## src/rtl/iso7816_rx_pkg.sv

```systemverilog
// Shared types and helpers for the ISO7816-3 receive engine.
package iso7816_rx_pkg;

  typedef enum logic [2:0] {
    IDLE, START, DATA, PARITY, STOP1, STOP2, ERRSIG
  } state_t;

  localparam logic START_BIT = 1'b0;
  localparam logic IDLE_BIT  = 1'b1;

  // acc: running XOR of the data bits, b: received parity bit.
  function automatic logic parity_err(input logic acc, input logic b, input logic odd);
    return (acc ^ b) != odd;
  endfunction

endpackage

```

## src/rtl/iso7816_rx_if.sv

```systemverilog
// Host/line-side signal bundle of the receive engine.
interface iso7816_rx_if #(
  parameter int CLOCK_PER_BIT_WIDTH = 13,
  parameter int DATA_BITS           = 8,
  parameter int FIFO_DEPTH          = 4
);
  localparam int LVL_W = $clog2(FIFO_DEPTH) + 1;

  logic                           serialIn;
  logic [CLOCK_PER_BIT_WIDTH-1:0] clocksPerBit;
  logic                           stopBit2;
  logic                           parityEn;
  logic                           oddParity;
  logic                           msbFirst;
  logic                           errSigEn;
  logic                           ackFlags;
  logic [DATA_BITS-1:0]           dataOut;
  logic                           dataValid;
  logic                           dataReady;
  logic [LVL_W-1:0]               fifoLevel;
  logic                           overrunErrorFlag;
  logic                           frameErrorFlag;
  logic                           errSigOut;
  logic                           startBit;
  logic                           run;
  logic                           endOfRx;

  modport slave (
    input  serialIn, clocksPerBit, stopBit2, parityEn, oddParity, msbFirst,
           errSigEn, ackFlags, dataReady,
    output dataOut, dataValid, fifoLevel, overrunErrorFlag, frameErrorFlag,
           errSigOut, startBit, run, endOfRx
  );

  modport master (
    output serialIn, clocksPerBit, stopBit2, parityEn, oddParity, msbFirst,
           errSigEn, ackFlags, dataReady,
    input  dataOut, dataValid, fifoLevel, overrunErrorFlag, frameErrorFlag,
           errSigOut, startBit, run, endOfRx
  );
endinterface

```

## src/rtl/iso7816_rx_fifo.sv

```systemverilog
// Synchronous FIFO; a push while full succeeds when a pop happens in the same cycle.
module iso7816_rx_fifo #(
  parameter int WIDTH = 8,
  parameter int DEPTH = 4,
  localparam int AW   = $clog2(DEPTH)
) (
  input  logic             clk,
  input  logic             nReset,
  input  logic             i_push,
  input  logic             i_pop,
  input  logic [WIDTH-1:0] i_data,
  output logic [WIDTH-1:0] o_data,
  output logic [AW:0]      o_level,
  output logic             o_full,
  output logic             o_empty
);
  logic [WIDTH-1:0] r_mem [DEPTH];
  logic [AW-1:0]    r_wptr, r_rptr;
  logic [AW:0]      r_level;
  logic             w_push, w_pop;

  assign o_empty = (r_level == '0);
  assign o_full  = (r_level == (AW+1)'(DEPTH));
  assign w_pop   = i_pop & ~o_empty;
  assign w_push  = i_push & (~o_full | w_pop);
  assign o_level = r_level;
  assign o_data  = o_empty ? '0 : r_mem[r_rptr];

  always_ff @(posedge clk) begin
    if (w_push) r_mem[r_wptr] <= i_data;
  end

  always_ff @(posedge clk or negedge nReset) begin
    if (!nReset) begin
      r_wptr  <= '0;
      r_rptr  <= '0;
      r_level <= '0;
    end else begin
      if (w_push) r_wptr <= r_wptr + 1'b1;
      if (w_pop)  r_rptr <= r_rptr + 1'b1;
      case ({w_push, w_pop})
        2'b10:   r_level <= r_level + 1'b1;
        2'b01:   r_level <= r_level - 1'b1;
        default: ;
      endcase
    end
  end
endmodule

```

## src/rtl/iso7816_rx_engine.sv

```systemverilog
// ISO7816-3 character receiver: synchroniser, etu counter, frame FSM with
// T=0 error signalling, and a receive FIFO with sticky error flags.
module iso7816_rx_engine
  import iso7816_rx_pkg::*;
#(
  parameter int CLOCK_PER_BIT_WIDTH = 13,
  parameter int DATA_BITS           = 8,
  parameter int FIFO_DEPTH          = 4,
  parameter int ERR_SIG_ETU         = 2
) (
  input logic         clk,
  input logic         nReset,
  iso7816_rx_if.slave bus
);
  localparam int BW = $clog2(DATA_BITS);
  localparam logic [BW-1:0] BIT_LAST = BW'(DATA_BITS - 1);

  state_t                         r_state, w_next;
  logic [1:0]                     r_sync;
  logic                           w_rxs;
  logic [CLOCK_PER_BIT_WIDTH-1:0] r_cnt, r_cpb, w_cmp;
  logic                           w_match;
  logic [BW-1:0]                  r_bit, w_idx;
  logic [DATA_BITS-1:0]           r_data;
  logic                           r_par, r_perr;
  logic [1:0]                     r_etu;
  logic                           r_eor, r_frame, r_ovr;
  logic                           w_push, w_frame_set, w_ovr_set, w_full, w_empty;

  assign w_rxs   = r_sync[1];
  assign w_match = (r_cnt == w_cmp);
  assign w_idx   = bus.msbFirst ? BIT_LAST - r_bit : r_bit;

  // IDLE compares against 0 so the counter stays parked at 0.
  always_comb begin
    w_cmp = r_cpb - 1'b1;
    case (r_state)
      IDLE:    w_cmp = '0;
      START:   w_cmp = (r_cpb >> 1) - 1'b1;
      default: ;
    endcase
  end

  always_comb begin
    w_next      = r_state;
    w_push      = 1'b0;
    w_frame_set = 1'b0;
    case (r_state)
      IDLE:   if (w_rxs == START_BIT) w_next = START;
      START:  if (w_match) w_next = (w_rxs == IDLE_BIT) ? IDLE : DATA;
      DATA:   if (w_match && r_bit == BIT_LAST) w_next = bus.parityEn ? PARITY : STOP1;
      PARITY: if (w_match) w_next = STOP1;
      STOP1: if (w_match) begin
        if (r_perr && bus.errSigEn) begin
          w_next = ERRSIG;
        end else begin
          if (r_perr || w_rxs == START_BIT) w_frame_set = 1'b1;
          else                              w_push      = 1'b1;
          w_next = bus.stopBit2 ? STOP2 : IDLE;
        end
      end
      STOP2: if (w_match) begin
        if (w_rxs == START_BIT) w_frame_set = 1'b1;
        w_next = IDLE;
      end
      // ERR_SIG_ETU etu of low drive followed by one guard etu.
      ERRSIG: if (w_match && r_etu == 2'(ERR_SIG_ETU)) w_next = IDLE;
      default: w_next = IDLE;
    endcase
  end

  always_ff @(posedge clk or negedge nReset) begin
    if (!nReset) r_state <= IDLE;
    else         r_state <= w_next;
  end

  always_ff @(posedge clk or negedge nReset) begin
    if (!nReset) begin
      r_sync  <= {2{IDLE_BIT}};
      r_cnt   <= '0;
      r_cpb   <= '0;
      r_bit   <= '0;
      r_data  <= '0;
      r_par   <= 1'b0;
      r_perr  <= 1'b0;
      r_etu   <= '0;
      r_eor   <= 1'b0;
      r_frame <= 1'b0;
      r_ovr   <= 1'b0;
    end else begin
      r_sync <= {r_sync[0], bus.serialIn};
      r_cnt  <= (w_next != r_state || w_match) ? '0 : r_cnt + 1'b1;
      r_eor  <= (w_next == IDLE) && !(r_state inside {IDLE, START});
      if (r_state == IDLE && w_rxs == START_BIT) begin
        r_cpb  <= bus.clocksPerBit;
        r_bit  <= '0;
        r_par  <= 1'b0;
        r_perr <= 1'b0;
        r_etu  <= '0;
      end
      if (r_state == DATA && w_match) begin
        r_data[w_idx] <= w_rxs;
        r_par         <= r_par ^ w_rxs;
        r_bit         <= r_bit + 1'b1;
      end
      if (r_state == PARITY && w_match) r_perr <= parity_err(r_par, w_rxs, bus.oddParity);
      if (r_state == ERRSIG && w_match) r_etu  <= r_etu + 1'b1;
      // A set event in the ack cycle wins.
      if (w_frame_set)       r_frame <= 1'b1;
      else if (bus.ackFlags) r_frame <= 1'b0;
      if (w_ovr_set)         r_ovr   <= 1'b1;
      else if (bus.ackFlags) r_ovr   <= 1'b0;
    end
  end

  // Full implies non-empty, so dataReady alone means a pop this cycle.
  assign w_ovr_set = w_push & w_full & ~bus.dataReady;

  iso7816_rx_fifo #(.WIDTH(DATA_BITS), .DEPTH(FIFO_DEPTH)) u_fifo (
    .clk     (clk),
    .nReset  (nReset),
    .i_push  (w_push),
    .i_pop   (bus.dataReady),
    .i_data  (r_data),
    .o_data  (bus.dataOut),
    .o_level (bus.fifoLevel),
    .o_full  (w_full),
    .o_empty (w_empty)
  );

  assign bus.dataValid        = ~w_empty;
  assign bus.overrunErrorFlag = r_ovr;
  assign bus.frameErrorFlag   = r_frame;
  assign bus.errSigOut        = (r_state == ERRSIG) && (r_etu < 2'(ERR_SIG_ETU));
  assign bus.startBit         = (r_state == START);
  assign bus.run              = r_state inside {DATA, PARITY, STOP1, STOP2, ERRSIG};
  assign bus.endOfRx          = r_eor;
endmodule

```

## src/flat_wrapper.sv

```systemverilog
// flat-port wrapper written by rule: the top's interface ports become plain ports
module iso7816_rx_engine_flat import iso7816_rx_pkg::*;
#(
  parameter int CLOCK_PER_BIT_WIDTH = 13,
  parameter int DATA_BITS           = 8,
  parameter int FIFO_DEPTH          = 4,
  parameter int ERR_SIG_ETU         = 2
)
  (clk, nReset, bus_serialIn, bus_clocksPerBit, bus_stopBit2, bus_parityEn, bus_oddParity, bus_msbFirst, bus_errSigEn, bus_ackFlags, bus_dataReady, bus_dataOut, bus_dataValid, bus_fifoLevel, bus_overrunErrorFlag, bus_frameErrorFlag, bus_errSigOut, bus_startBit, bus_run, bus_endOfRx);
  iso7816_rx_if #(.CLOCK_PER_BIT_WIDTH(CLOCK_PER_BIT_WIDTH), .DATA_BITS(DATA_BITS), .FIFO_DEPTH(FIFO_DEPTH)) bus_i ();
  input logic clk;
  input logic nReset;
  input wire logic [$bits(bus_i.serialIn)-1:0] bus_serialIn;
  input wire logic [$bits(bus_i.clocksPerBit)-1:0] bus_clocksPerBit;
  input wire logic [$bits(bus_i.stopBit2)-1:0] bus_stopBit2;
  input wire logic [$bits(bus_i.parityEn)-1:0] bus_parityEn;
  input wire logic [$bits(bus_i.oddParity)-1:0] bus_oddParity;
  input wire logic [$bits(bus_i.msbFirst)-1:0] bus_msbFirst;
  input wire logic [$bits(bus_i.errSigEn)-1:0] bus_errSigEn;
  input wire logic [$bits(bus_i.ackFlags)-1:0] bus_ackFlags;
  input wire logic [$bits(bus_i.dataReady)-1:0] bus_dataReady;
  output wire logic [$bits(bus_i.dataOut)-1:0] bus_dataOut;
  output wire logic [$bits(bus_i.dataValid)-1:0] bus_dataValid;
  output wire logic [$bits(bus_i.fifoLevel)-1:0] bus_fifoLevel;
  output wire logic [$bits(bus_i.overrunErrorFlag)-1:0] bus_overrunErrorFlag;
  output wire logic [$bits(bus_i.frameErrorFlag)-1:0] bus_frameErrorFlag;
  output wire logic [$bits(bus_i.errSigOut)-1:0] bus_errSigOut;
  output wire logic [$bits(bus_i.startBit)-1:0] bus_startBit;
  output wire logic [$bits(bus_i.run)-1:0] bus_run;
  output wire logic [$bits(bus_i.endOfRx)-1:0] bus_endOfRx;
  assign bus_i.serialIn = bus_serialIn;
  assign bus_i.clocksPerBit = bus_clocksPerBit;
  assign bus_i.stopBit2 = bus_stopBit2;
  assign bus_i.parityEn = bus_parityEn;
  assign bus_i.oddParity = bus_oddParity;
  assign bus_i.msbFirst = bus_msbFirst;
  assign bus_i.errSigEn = bus_errSigEn;
  assign bus_i.ackFlags = bus_ackFlags;
  assign bus_i.dataReady = bus_dataReady;
  assign bus_dataOut = bus_i.dataOut;
  assign bus_dataValid = bus_i.dataValid;
  assign bus_fifoLevel = bus_i.fifoLevel;
  assign bus_overrunErrorFlag = bus_i.overrunErrorFlag;
  assign bus_frameErrorFlag = bus_i.frameErrorFlag;
  assign bus_errSigOut = bus_i.errSigOut;
  assign bus_startBit = bus_i.startBit;
  assign bus_run = bus_i.run;
  assign bus_endOfRx = bus_i.endOfRx;
  iso7816_rx_engine #(.CLOCK_PER_BIT_WIDTH(CLOCK_PER_BIT_WIDTH), .DATA_BITS(DATA_BITS), .FIFO_DEPTH(FIFO_DEPTH), .ERR_SIG_ETU(ERR_SIG_ETU)) u_core (.clk(clk), .nReset(nReset), .bus(bus_i));
endmodule
```

## config.mk

```make
export PLATFORM = asap7
export DESIGN_NAME = iso7816_rx_engine_flat
export DESIGN_NICKNAME = d
export VERILOG_FILES = /design/src/rtl/iso7816_rx_pkg.sv /design/src/rtl/iso7816_rx_if.sv /design/src/rtl/iso7816_rx_fifo.sv /design/src/rtl/iso7816_rx_engine.sv /design/src/flat_wrapper.sv
export SDC_FILE = /design/constraint.sdc
export NUM_CORES = 1
export LEC_CHECK = 0
export BUFFER_PORTS_ARGS = -buffer_cell BUFx2_ASAP7_75t_R
export CORE_AREA = 2 2 16.7 16.9
export CORNER = TC
export CTS_BUF_LIST = BUFx8_ASAP7_75t_R
export CTS_CLUSTER_DIAMETER = 25
export DETAILED_ROUTE_END_ITERATION = 12
export DIE_AREA = 0 0 18.7 18.9
export RECOVER_POWER = 100
export SYNTH_ARGS = -nofsm -noshare
export SYNTH_HDL_FRONTEND = slang
export SYNTH_SLANG_ARGS = --single-unit
export TNS_END_PERCENT = 30
```

## constraint.sdc

```tcl
# times in ps, capacitances in fF
create_clock -name clk -period 783 [get_ports clk]
set_input_delay 156.6 -clock clk [delete_from_list [all_inputs] [get_ports clk]]
set_output_delay 156.6 -clock clk [all_outputs]
set_load 10 [all_outputs]
```

# Word level (Yosys, flattened, before mapping)
# Memories as Yosys holds them, arrays and structs flattened.
# Cells that the tools add are included.
# W data, S select, Z words.
[totals] ramBits=32 mem_count=1 elab_cells=119 in_bits=23 reg_bits=56
[memory_table] name="u_core.u_fifo.r_mem" depth=4 width=8 rd=1 rd_clocked_by_memory_dff=0 write_ports=1 line_no="iso7816_rx_fifo.sv:17" text="logic [WIDTH-1:0] r_mem [DEPTH];"
[classes] n_eq_ne=14 addsub=10 mux=42 n_reduce_logical=24 order_cmp=3 bitwise=10
[op_table] op="$mux W3" count=13
[op_table] op="$pmux W13 S2" count=1
[op_table] op="$pmux W3 S7" count=1
[op_table] op="$mux W1" count=18
[op_table] op="$eq A3 B3 Y1 const B" count=5
[op_table] op="$reduce_bool A2 Y1" count=7
[op_table] op="$add A13 B1 Y13 const B" count=1
[op_table] op="$eq A13 B13 Y1" count=1
[op_table] op="$mux W13" count=1
[op_table] op="$sub A12 B1 Y13 const B" count=1
[op_table] op="$sub A13 B1 Y13 const B" count=1
[op_table] op="$logic_and A1 B1 Y1" count=10
[op_table] op="$logic_not A3 Y1" count=3
[op_table] op="$bwmux W8" count=1
[op_table] op="$mux W8" count=1
[op_table] op="$add A2 B1 Y2 const B" count=3
[op_table] op="$add A3 B1 Y3 const B" count=2
[op_table] op="$eq A3 B2 Y1 const B" count=2
[op_table] op="$mux W2" count=3
[op_table] op="$pmux W3 S2" count=1
[op_table] op="$reduce_bool A5 Y1" count=1
[op_table] op="$and A1 B1 Y1" count=4
[op_table] op="$eq A2 B2 Y1 const B" count=2
[op_table] op="$lt A3 B4 Y1 const B" count=1
[op_table] op="other kinds (15)" count=19

# Depth between registers and ports, before layout
# Gate-level depths: netlist of run 1.
[logic_depth] word_depth=9 mapped_depth=14 ltp_nobuf=11

# Hierarchy
# From an unflattened synthesis of run 1, not the netlist that was laid out.
[unflattened] cells_unflattened=698 area_unflattened_um2=91.679
[by_module_without_submodules] module="iso7816_rx_engine" n_inst=1 area_each_um2=63.219 cells_each=484
[by_module_without_submodules] module="iso7816_rx_fifo" n_inst=1 area_each_um2=28.460 cells_each=214

# Worst setup path before layout of run 1
# No wires, ideal clock.
[synth_timing] path_type="reg2reg" start="register u_core.r_state[2]" end="register u_core.u_fifo.r_level[1] (netlist: u_core.u_fifo.o_level[1])" setup_slack_ps=303.7 arrival_ps=457.6 path_buffers=3 period_less_slack_ps=479.3 required_ps=761.3 setup_time_ps=21.7 path_stages_with_launch=14 path_cell_list="DFFASRHQNx1 > BUFx6f > AND2x4 > NAND2x2 > INVx2 > OA211x2 > OR3x1 > AND5x1 > AND5x1 > AND5x2 > BUFx6f > BUFx6f > AO21x1 > AND4x2"
[synth_via] elab_chain_cells=8 elab_cells_between_ends=12 classes_between="eq/ne (5); mux (4); bitwise (1); reduce/logical (2)"
[synth_lines] item="from (decl)" line_no="iso7816_rx_engine.sv:18" text="state_t r_state, w_next;"
[synth_lines] item="from (signal assigned)" line_no="iso7816_rx_engine.sv:74" text="else r_state <= w_next;"
[synth_lines] item="$eq A3 B1 Y1 (*)"
[synth_lines] item="net bus_startBit" line_no="flat_wrapper.sv:28" text="output wire logic [$bits(bus_i.startBit)-1:0] bus_startBit;"
[synth_lines] item="$pmux W13 S2 (*)" line_no="iso7816_rx_engine.sv:37" text="case (r_state)"
[synth_lines] item="$eq A13 B13 Y1 (*)" line_no="iso7816_rx_engine.sv:31" text="assign w_match = (r_cnt == w_cmp);"
[synth_lines] item="$mux W1 (*)" line_no="iso7816_rx_engine.sv:53" text="STOP1: if (w_match) begin"
[synth_lines] item="$mux W1 (*)" line_no="iso7816_rx_engine.sv:48" text="case (r_state)"
[synth_lines] item="$and A1 B1 Y1 (*)" line_no="iso7816_rx_fifo.sv:25" text="assign w_push = i_push & (~o_full | w_pop);"
[synth_lines] item="$eq A2 B1 Y1 or $eq A2 B2 Y1 (tied branches)" line_no="iso7816_rx_fifo.sv:41" text="case ({w_push, w_pop})"
[synth_lines] item="$pmux W3 S2 or $reduce_bool A2 Y1 (tied branches)"
[synth_lines] item="to (signal assigned)" line_no="iso7816_rx_fifo.sv:42" text="2'b10: r_level <= r_level + 1'b1;"
[synth_lines] item="to (signal assigned)" line_no="iso7816_rx_fifo.sv:43" text="2'b01: r_level <= r_level - 1'b1;"
[synth_lines] item="to (decl)" line_no="iso7816_rx_fifo.sv:19" text="logic [AW:0] r_level;"
# The timed path passes the listed nets; every way through them passes the cells marked *.
# A chain may end at the register's enable or synchronous reset.

# Final worst setup path of run 1
[layout_timing] start="register u_core.r_state[0]" end="register u_core.r_cnt[8]"
[layout_via] elab_chain_cells=9 elab_cells_between_ends=22 classes_between="eq/ne (8); mux (10); reduce/logical (4)"
[layout_lines] item="$eq A3 B1 Y1 or $logic_not A3 Y1 (tied branches)" line_no="iso7816_rx_engine.sv:37, iso7816_rx_engine.sv:48"
[layout_lines] item="$pmux W13 S2" line_no="iso7816_rx_engine.sv:37"
[layout_lines] item="$eq A13 B13 Y1" line_no="iso7816_rx_engine.sv:31"
[layout_lines] item="$logic_and A1 B1 Y1, on equally long branches" line_no="iso7816_rx_engine.sv:67, iso7816_rx_engine.sv:51"
[layout_lines] item="$mux W3, on equally long branches" line_no="iso7816_rx_engine.sv:67, iso7816_rx_engine.sv:51"
[layout_lines] item="$pmux W3 S7" line_no="iso7816_rx_engine.sv:48"
[layout_lines] item="$ne A3 B3 Y1" line_no="iso7816_rx_engine.sv:92" text="r_cnt <= (w_next != r_state || w_match) ? '0 : r_cnt + 1'b1;"
[layout_lines] item="$logic_or A1 B1 Y1 (*)" line_no="iso7816_rx_engine.sv:92"
[layout_lines] item="$mux W13 (*)" line_no="iso7816_rx_engine.sv:92"
[layout_lines] item="to (signal assigned)" line_no="iso7816_rx_engine.sv:92"
[layout_lines] item="to (decl)" line_no="iso7816_rx_engine.sv:21" text="logic [CLOCK_PER_BIT_WIDTH-1:0] r_cnt, r_cpb, w_cmp;"
# Every way passes the cells marked *; elsewhere a longest branch is shown, timed or not.

==> results of run 1 <==
-- cells in the mapped netlist (6+ instances only) --
cell type	n
AND2x2	28
AND3x1	41
AND3x4	6
AND4x1	18
AO21x1	34
AO32x1	8
AOI21x1	13
AOI22x1	9
BUFx2	24
BUFx6f	10
DFFASRHQNx1	56
DFFHQNx1	32
INVx1	63
NAND2x1	65
NAND3x1	6
NOR2x1	21
OA211x2	28
OA21x2	43
OAI21x1	25
OR2x2	8
OR3x1	31
OR4x1	8
XNOR2x2	9
-- registers in the layout (all words and copies together), names as in the netlist, 2 cells and up --
register               count
u_core.u_fifo.r_rptr       2
u_core.r_cnt              13
u_core.u_fifo.r_mem       32
u_core.r_data              8
u_core.r_etu               2
u_core.r_bit               3
u_core.r_state             3
u_core.r_cpb              13
u_core.u_fifo.r_wptr       2
u_core.r_sync              2
u_core.u_fifo.o_level      3
-- power groups by stage --
stage | logic [mW] | clock network (mW) | registers [mW]
after floorplan | 0.106 | 0 | 0.115
after global placement | 0.126 | 0 | 0.117
after detailed placement | 0.127 | 0 | 0.117
after CTS | 0.127 | 0.0977 | 0.114
after global routing | 0.130 | 0.102 | 0.114
final | 0.125 | 0.0959 | 0.114
-- how the worst min path moves through the flow --
stage	slack [ps]	cells past startpoint	startpoint	to
global route	48	1	u_core.r_sync[0]$_DFF_PN1_	u_core.r_sync[1]$_DFF_PN1_
finish	46	1	u_core.r_sync[0]$_DFF_PN1_	u_core.r_sync[1]$_DFF_PN1_
global placement	47	1	u_core.r_sync[0]$_DFF_PN1_	u_core.r_sync[1]$_DFF_PN1_
CTS	46	1	u_core.r_sync[0]$_DFF_PN1_	u_core.r_sync[1]$_DFF_PN1_
detailed placement	47	1	u_core.r_sync[0]$_DFF_PN1_	u_core.r_sync[1]$_DFF_PN1_
floorplan	47	1	u_core.r_sync[0]$_DFF_PN1_	u_core.r_sync[1]$_DFF_PN1_
-- stage by stage --
step                      worst slack, ps  utilization, %  area [µm²]  hold slack (ps)  std cells
after floorplan                       304               -        87.3             46.6        693
after global placement                171            41.9        89.3             47.0        804
after detailed placement              160            41.9        89.3             47.0        804
after CTS                             162            43.0        91.7             46.3        820
after global routing                 73.1            42.9        91.6             48.4        820
final                                97.6            42.9        91.6             46.2        820
-- critical path: stages, from the launching register on --
cell	delay, ps
DFFASRHQNx1	92
INVx1	103
NAND2x1	47
INVx1	52
OA211x2	40
OR3x1	16
AND5x1	36
AND5x1	44
AND5x2	86
AOI211x1	90
AND3x4	64
-- area by class of cell --
| type | count | area share [%] |
|---|---|---|
| Multi-Input combinational cell | 444 | 51.4 |
| Sequential cell | 88 | 33.4 |
| Timing Repair Buffer | 43 | 3.45 |
| Tap cell | 108 | 3.44 |
| Inverter | 65 | 3.10 |
| Tie cell | 56 | 2.67 |
| Clock buffer | 9 | 1.72 |
| Clock inverter | 7 | 0.875 |
-- logic make-up (layout without fill, tap and decap cells) --
logic type / Yosys count / in the layout / synth area share (%)
buffers and inverters: 105 / 124 / 8.40
and+or+nand+nor: 254 / 254 / 29.4
other: 1 / 56 / 0.0515
AOI/OAI and AO/OA: 175 / 175 / 23.3
DFF: 88 / 88 / 36.0
xor gates and xnor gates: 15 / 15 / 2.85
-- metal layers --
| metal | vias up | GRT usage [%] | routed length (µm) |
|---|---|---|---|
| M1 | 2309 | - | - |
| M2 | 3381 | 13.0 | 670 |
| M3 | 276 | 12.4 | 912 |
| M4 | 31 | 1.85 | 131 |
| M5 | 0 | 1.57 | 40 |
| M6 | 0 | 0 | 0 |
| M7 | - | 0 | 0 |
==> run metrics, run 1 <==
Core Area=213 µm²; maximum vdd drop=1690 µV; RePlAce Congestion=0.540; Seq. cell area=30.6 µm²; Die H=18.9 µm; Ports=41; Sw Ratio=41.2%; antenna viol nets, final=0; Clock Tree Buf Depth=2; element type at the critical path end=flop; Setup TNS=0 ps; critical path endpoint=u_core.r_cnt[8]$_DFF_PN0_; critical path peak fanout=26; die area=353 µm²; I/O Buffers=40; TritonCTS Buffers=9; H-Tree Depth=3; TritonRoute pass-1 iters=4; Primary FF master, synth=DFFASRHQNx1; Setup Fix Bufs, Post-CTS=0; commonest cells after routing, fill and taps aside=INVx1 (66), NAND2x1 (66), DFFASRHQNx1 (56), TIEHIx1 (56), OA21x2 (43); Avg Inst Size Synth=0.133 µm²; Post-CTS Hold Buffers=0; # diodes=0; dominant cell type by area after synthesis=DFFASRHQNx1; GRT Residual Overflow=0; synthesized netlist cell count=638; fin nets=730; R2R cell count=10; synth warn=1; # setup viols final=0; critical path startpoint=u_core.r_state[0]$_DFF_PN0_; gr usage total=5.92%; row count=54; worst-margin pin slew=269 ps; Highest Clock Rate=1460 MHz; share of power burned in registers=33.9%; unrepaired setup endpoints after global routing=no; Netlist cell types=45; multi-input logic area=47.1 µm²; largest net degree at the start of global routing=57; Fillers=1113; Lkg Pwr=84.1 nW; synthesized area=84.9 µm²; max cap viols=0; Hold/Removal Path Class=reg -> reg; clock-pin transition on the worst setup and hold timing paths=20 ps; Post-synth ARST share=63.6%; Wirelength per Cell=2.14 µm; Critical Path RT=832 ps; vias per cell=7.31; share of layout cells above drive strength 1=28.1%; Slew Limit Fails=0; clock network power share=28.6%; Critical R2R Capture=u_core.r_cnt[8]$_DFF_PN0_; Final Critical Period=685 ps; Initial Util=39.8%; dpl hpwl=1270 µm; status=completed; Vias=5997; Die W=18.7 µm; R2R Path Start=u_core.r_state[0]$_DFF_PN0_; clk_skew=4.55 ps; initial DRC count=192; normalized max-slew margin=16.0%; R2R setup slack=98 ps; Final period util=87.5%; WL final=1760 µm; first-pass GRT wire length=2760 µm; Skew-Pair Late Insertion Delay=57 ps; clock sinks=88; Synth top area share=25.0%; critical path class=reg -> reg; Root Driver=BUFx8; number of global-route vias before repair=5454; arrival time worst endpoint=735 ps; #FFs+latches synth=88; Pwr Density=3660 mW/mm²; post-synthesis sequential area ratio=36.0%; Final Hold Fails=0; P&R area growth vs syn=7.95%; Synth area leaders=DFFASRHQNx1 (25%), DFFHQNx1 (11%), NAND2x1 (6.7%); Logic pwr share=37.5%; sw power=0.138 mW; overall power=0.335 mW; PostCTS Resize Cnt=0; TritonCTS clock tree=done; Worst Setup Start Kind=flop; Post-route DRC=0; internal cell power=0.197 mW
No activity file was read; power rests on OpenSTA's default activity.
==> inputs of run 2 (changes only) <==
- PLACE_DENSITY: not set -> 0.66
==> run metrics, run 2 (same netlist as run 1, synthesis figures left out) <==
status=completed (unchanged); Slew Limit Fails=0 (unchanged); Ports=41 (unchanged); GRT Residual Overflow=0 (unchanged); clock sinks=88 (unchanged); placed cells=804 (unchanged); Post-route DRC=0 (unchanged); Lkg Pwr=84.3 nW (was 84.1 nW); WL final=1710 µm (was 1760 µm); Skew-Pair Late Insertion Delay=57 ps (about the same); PostCTS Resize Cnt=0 (unchanged); Final Hold Fails=0 (unchanged); normalized max-slew margin=37.2% (was 16.0%); Clock Tree Buf Depth=2 (unchanged); Final Critical Period=686 ps (was 685 ps); first-pass GRT wire length=2710 µm (was 2760 µm); Setup TNS=0 ps (unchanged); commonest cells after routing, fill and taps aside=NAND2x1 (67), INVx1 (65), DFFASRHQNx1 (56), TIEHIx1 (56) (was INVx1 (66), NAND2x1 (66), DFFASRHQNx1 (56), TIEHIx1 (56), OA21x2 (43)); gr usage total=5.80% (was 5.92%); unrepaired setup endpoints after global routing=no (unchanged); critical path peak fanout=26 (unchanged); TritonRoute pass-1 iters=4 (unchanged); overall power=0.340 mW (was 0.335 mW); Critical Path RT=822 ps (was 832 ps); I/O Buffers=40 (unchanged); clk_skew=4.04 ps (was 4.55 ps); Hold/Removal Path Class=reg -> reg (unchanged); Pwr Density=3700 mW/mm² (was 3660 mW/mm²); Worst Setup Start Kind=flop (unchanged); Wirelength per Cell=2.08 µm (was 2.14 µm); row count=54 (unchanged); initial DRC count=114 (was 192); P&R area growth vs syn=8.31% (was 7.95%); die area=353 µm² (unchanged); Largest Register=u_core.u_fifo.r_mem (unchanged); maximum vdd drop=2440 µV (was 1690 µV); Fillers=1061 (was 1113); Core Util, Final=43.1% (was 42.9%); TritonCTS clock tree=done (unchanged); RePlAce Congestion=0.587 (was 0.540); Core Area=213 µm² (unchanged); share of layout cells above drive strength 1=28.1% (unchanged); Layout Cells excl Fill=820 (unchanged); TritonCTS Buffers=9 (unchanged); Highest Clock Rate=1460 MHz (about the same); largest net degree at the start of global routing=33 (was 57); antenna viol nets, final=0 (unchanged); dpl hpwl=1280 µm (was 1270 µm); Post-CTS Hold Buffers=0 (unchanged); Initial Util=39.8% (unchanged); number of global-route vias before repair=5470 (was 5454); Final period util=87.6% (was 87.5%); clock-pin transition on the worst setup and hold timing paths=19 ps (was 20 ps); # diodes=0 (unchanged); Top Registers=u_core.u_fifo.r_mem x32, u_core.r_cnt x13, u_core.r_cpb x13 (unchanged); arrival time worst endpoint=725 ps (was 735 ps); Die W=18.7 µm (unchanged); H-Tree Depth=3 (unchanged); Setup Fix Bufs, Post-CTS=0 (unchanged); # setup viols final=0 (unchanged); max cap viols=0 (unchanged); fin nets=730 (unchanged); Vias=6030 (was 5997); max reg flops=32 (unchanged); commonest non-fill, non-tap cell in the layout=NAND2x1; vias per cell=7.35 (was 7.31); element type at the critical path end=flop (unchanged); Die H=18.9 µm (unchanged); worst-margin pin slew=201 ps (was 269 ps); critical path class=reg -> reg (unchanged); Root Driver=BUFx8 (unchanged)
run 2: changes by cell type in the layout (fill, tap and decap cells not counted), sizes merged:
cell / before / now
BUF: 52 / 53
CKINVDC: 1 / 2
INV: 71 / 69
run 2: worst paths after layout:
kind,from,to,slack [ps],depth (start not counted)
worst max-delay path,u_core.r_state[0]$_DFF_PN0_,u_core.r_bit[2]$_DFFE_PN0P_,97,11
worst min-delay path,u_core.r_sync[0]$_DFF_PN1_,u_core.r_sync[1]$_DFF_PN1_,46,1
worst max register to register,u_core.r_state[0]$_DFF_PN0_,u_core.r_bit[2]$_DFFE_PN0P_,97,11
worst min register to register,u_core.r_sync[0]$_DFF_PN1_,u_core.r_sync[1]$_DFF_PN1_,46,1
max in group asynchronous,nReset,u_core.u_fifo.o_level[1]$_DFFE_PN0P_,543,2
min in group asynchronous,nReset,u_core.r_cpb[10]$_DFFE_PN0P_,116,1
run 2: critical path, stage by stage, from the launching register on:
cell and delay (ps):
DFFASRHQNx1 89, INVx1 89, NAND2x1 70, INVx1 48, OA211x2 46, OR3x1 29, AND5x1 22, AND5x1 26
AND5x2 62, NAND2x1 107, AND2x2 48, AO21x1 21
run 2: layout make-up:
cell class | instances | area, µm² | area share, %
multi-input cells | 444 | 47.0 | 51.1
clock inverters | 6 | 1.02 | 1.11
clock buffers | 10 | 1.75 | 1.90
repair buffers | 43 | 3.13 | 3.41
tie cells | 56 | 2.45 | 2.66
inverters | 65 | 2.84 | 3.09
flip-flops and latches | 88 | 30.6 | 33.2
well taps | 108 | 3.15 | 3.43
run 2: stage by stage:
stage               worst slack (ps)  hold slack, ps  cell area (µm²)
finish                          96.7            46.2             91.9
global route                    75.4            48.2             91.9
CTS                              161            46.5             92.1
detailed placement               162            47.0             89.3
global placement                 171            47.2             89.3
floorplan                        304            46.6             87.3
run 2: power breakdown:
| part | leakage, nW | internal [mW] | total (mW) | switching [mW] |
|---|---|---|---|---|
| clock | 3.20 | 0.0485 | 0.102 | 0.0531 |
| combinational | 65.2 | 0.0449 | 0.125 | 0.0796 |
| sequential | 15.9 | 0.108 | 0.114 | 0.00610 |
| total | 84.3 | 0.202 | 0.340 | 0.139 |
run 2: per-layer routing:
layer | GRT usage, % | vias up | part of all wire, % | wire, µm
M2 | 12.1 | 3376 | 36 | 617
M5 | 1.36 | 0 | 2.2 | 37
M1 | - | 2308 | - | -
M7 | 0 | - | 0 | 0
M3 | 12.5 | 302 | 54 | 913
M4 | 2.08 | 44 | 8.1 | 138
M6 | 0 | 0 | 0 | 0
==> inputs of run 3 (changes only) <==
- HOLD_SLACK_MARGIN: not set -> 8.0
- clock period: 783 -> 735 ps (I/O delays scaled with it)
==> run metrics, run 3 (same netlist as run 1, synthesis figures left out) <==
Vias=5906 (was 6030); Layout Cells excl Fill=820 (unchanged); R2R cell count=10 (was 11); die area=353 µm² (unchanged); critical path class=reg -> reg (unchanged); Hold/Removal Path Class=reg -> reg (unchanged); row count=54 (unchanged); Hold Path Stages=1 (unchanged); fin nets=730 (unchanged); R2R setup slack=65 ps (was 97 ps); Top Registers=u_core.u_fifo.r_mem x32, u_core.r_cnt x13, u_core.r_cpb x13 (unchanged); Die W=18.7 µm (unchanged); commonest non-fill, non-tap cell in the layout=NAND2x1 (unchanged); number of global-route vias before repair=5538 (was 5470); # setup viols final=0 (unchanged); clock-pin transition on the worst setup and hold timing paths=21 ps (was 19 ps); I/O Buffers=40 (unchanged); Final Critical Period=670 ps (was 686 ps); Core Area=213 µm² (unchanged); first-pass GRT wire length=2670 µm (was 2710 µm); Final period util=91.2% (was 87.6%); clock sinks=88 (unchanged); commonest cells after routing, fill and taps aside=NAND2x1 (66), INVx1 (64), DFFASRHQNx1 (56), TIEHIx1 (56), OA21x2 (43) (was NAND2x1 (67), INVx1 (65), DFFASRHQNx1 (56), TIEHIx1 (56)); TritonRoute pass-1 iters=4 (unchanged); Post-route DRC=0 (unchanged); Wirelength per Cell=2.02 µm (was 2.08 µm); share of layout cells above drive strength 1=28.4% (was 28.1%); largest net degree at the start of global routing=33 (unchanged); Final Hold Fails=0 (unchanged); RePlAce Congestion=0.572 (was 0.587); dpl hpwl=1250 µm (was 1280 µm); Worst Setup Start Kind=flop (unchanged); worst-margin pin slew=205 ps (was 201 ps); TritonCTS Buffers=9 (unchanged); placed cells=804 (unchanged); max reg flops=32 (unchanged); critical path peak fanout=26 (unchanged); arrival time worst endpoint=714 ps (was 725 ps); Clock Tree Buf Depth=2 (unchanged); P&R area growth vs syn=8.92% (was 8.31%); Setup TNS=0 ps (unchanged); initial DRC count=172 (was 114); M4 wire len=133 µm (was 138 µm); Largest Register=u_core.u_fifo.r_mem (unchanged); vias per cell=7.20 (was 7.35); DR WL M3=878 µm (was 913 µm); Highest Clock Rate=1490 MHz (was 1460 MHz); element type at the critical path end=flop (unchanged); status=completed (unchanged); H-Tree Depth=3 (unchanged); Initial Util=39.8% (unchanged); clk_skew=4.29 ps (was 4.04 ps); hold endpoint=u_core.r_sync[1]$_DFF_PN1_ (unchanged); Skew-Pair Late Insertion Delay=57 ps (about the same); Fillers=1051 (was 1061); M2 WL=607 µm (was 617 µm); max cap viols=0 (unchanged); antenna viol nets, final=0 (unchanged); Ports=41 (unchanged); min-delay src=u_core.r_sync[0]$_DFF_PN1_ (unchanged); Setup Fix Bufs, Post-CTS=0 (unchanged); Critical R2R Capture=u_core.u_fifo.r_mem[1][7]$_DFFE_PP_ (was u_core.r_bit[2]$_DFFE_PN0P_); Post-CTS Hold Buffers=0 (unchanged); gr usage total=5.64% (was 5.80%); unrepaired setup endpoints after global routing=no (unchanged); Pwr Density=3940 mW/mm² (was 3700 mW/mm²); Die H=18.9 µm (unchanged); TritonCTS clock tree=done (unchanged); normalized max-slew margin=36.1% (was 37.2%); Root Driver=BUFx8 (unchanged); WL final=1650 µm (was 1710 µm); Slew Limit Fails=0 (unchanged); R2R Path Start=u_core.r_state[0]$_DFF_PN0_ (unchanged); # diodes=0 (unchanged); Lkg Pwr=84.6 nW (was 84.3 nW); maximum vdd drop=3080 µV (was 2440 µV); Critical Path RT=779 ps (was 822 ps); PostCTS Resize Cnt=0 (unchanged); GRT Residual Overflow=0 (unchanged)
-- run 3: changes by cell type in the layout (fill, tap and decap cells not counted), sizes merged --
cell     change
CKINVDC      +2
BUF          -1
INV          -1
-- run 3: layer usage --
metal | share of wire [%] | global-route usage, %
M4 | 8.0 | 2.18
M6 | 0 | 0
M5 | 2.0 | 1.12
M2 | 37 | 11.9
M7 | 0 | 0
M3 | 53 | 12.1
-- run 3: cell type report --
class / instances / area [µm²] / share of cell area [%]
clock buffer: 9 / 1.57 / 1.70
clock inverter: 7 / 1.62 / 1.75
inverter: 65 / 2.86 / 3.09
multi-input combinational: 444 / 47.1 / 50.9
sequential: 88 / 30.6 / 33.1
tap: 108 / 3.15 / 3.41
tie: 56 / 2.45 / 2.65
timing repair buffer: 43 / 3.15 / 3.41
-- run 3: how the worst max path moves through the flow --
stage | from | end | slack (ps) | cells after the start
floorplan | u_core.r_state[2]$_DFF_PN0_ | u_core.u_fifo.o_level[1]$_DFFE_PN0P_ | 256 | 13
global placement | u_core.r_state[2]$_DFF_PN0_ | u_core.u_fifo.r_mem[1][7]$_DFFE_PP_ | 122 | 9
detailed placement | u_core.r_state[2]$_DFF_PN0_ | u_core.r_cnt[6]$_DFF_PN0_ | 110 | 9
CTS | u_core.r_state[2]$_DFF_PN0_ | u_core.r_cnt[6]$_DFF_PN0_ | 111 | 9
global route | u_core.r_state[0]$_DFF_PN0_ | u_core.u_fifo.r_mem[1][7]$_DFFE_PP_ | 48 | 10
finish | u_core.r_state[0]$_DFF_PN0_ | u_core.u_fifo.r_mem[1][7]$_DFFE_PP_ | 65 | 10
-- run 3: report_power, final --
part | switching, mW | internal (mW)
registers | 0.00651 | 0.115
logic | 0.0837 | 0.0478
clock network | 0.0619 | 0.0493
-- run 3: critical path, stage by stage (launching register included) --
cell	delay (ps)
DFFASRHQNx1	94
INVx1	102
NAND2x1	48
INVx2	34
OA211x2	34
OR3x1	16
AND5x1	37
AND5x1	44
AND5x2	87
AND4x1	105
OA21x2	43
-- run 3: through the flow --
step	instance area (µm²)	hold WS, ps	worst slack (ps)	utilization [%]	total power [mW]
floorplan	87.3	46.6	256	-	0.236
global placement	89.3	47.1	122	41.9	0.257
detailed placement	89.3	47.5	110	41.9	0.259
CTS	92.5	46.8	111	43.4	0.367
global route	92.4	48.1	48.1	43.3	0.377
finish	92.4	45.8	65.0	43.3	0.364
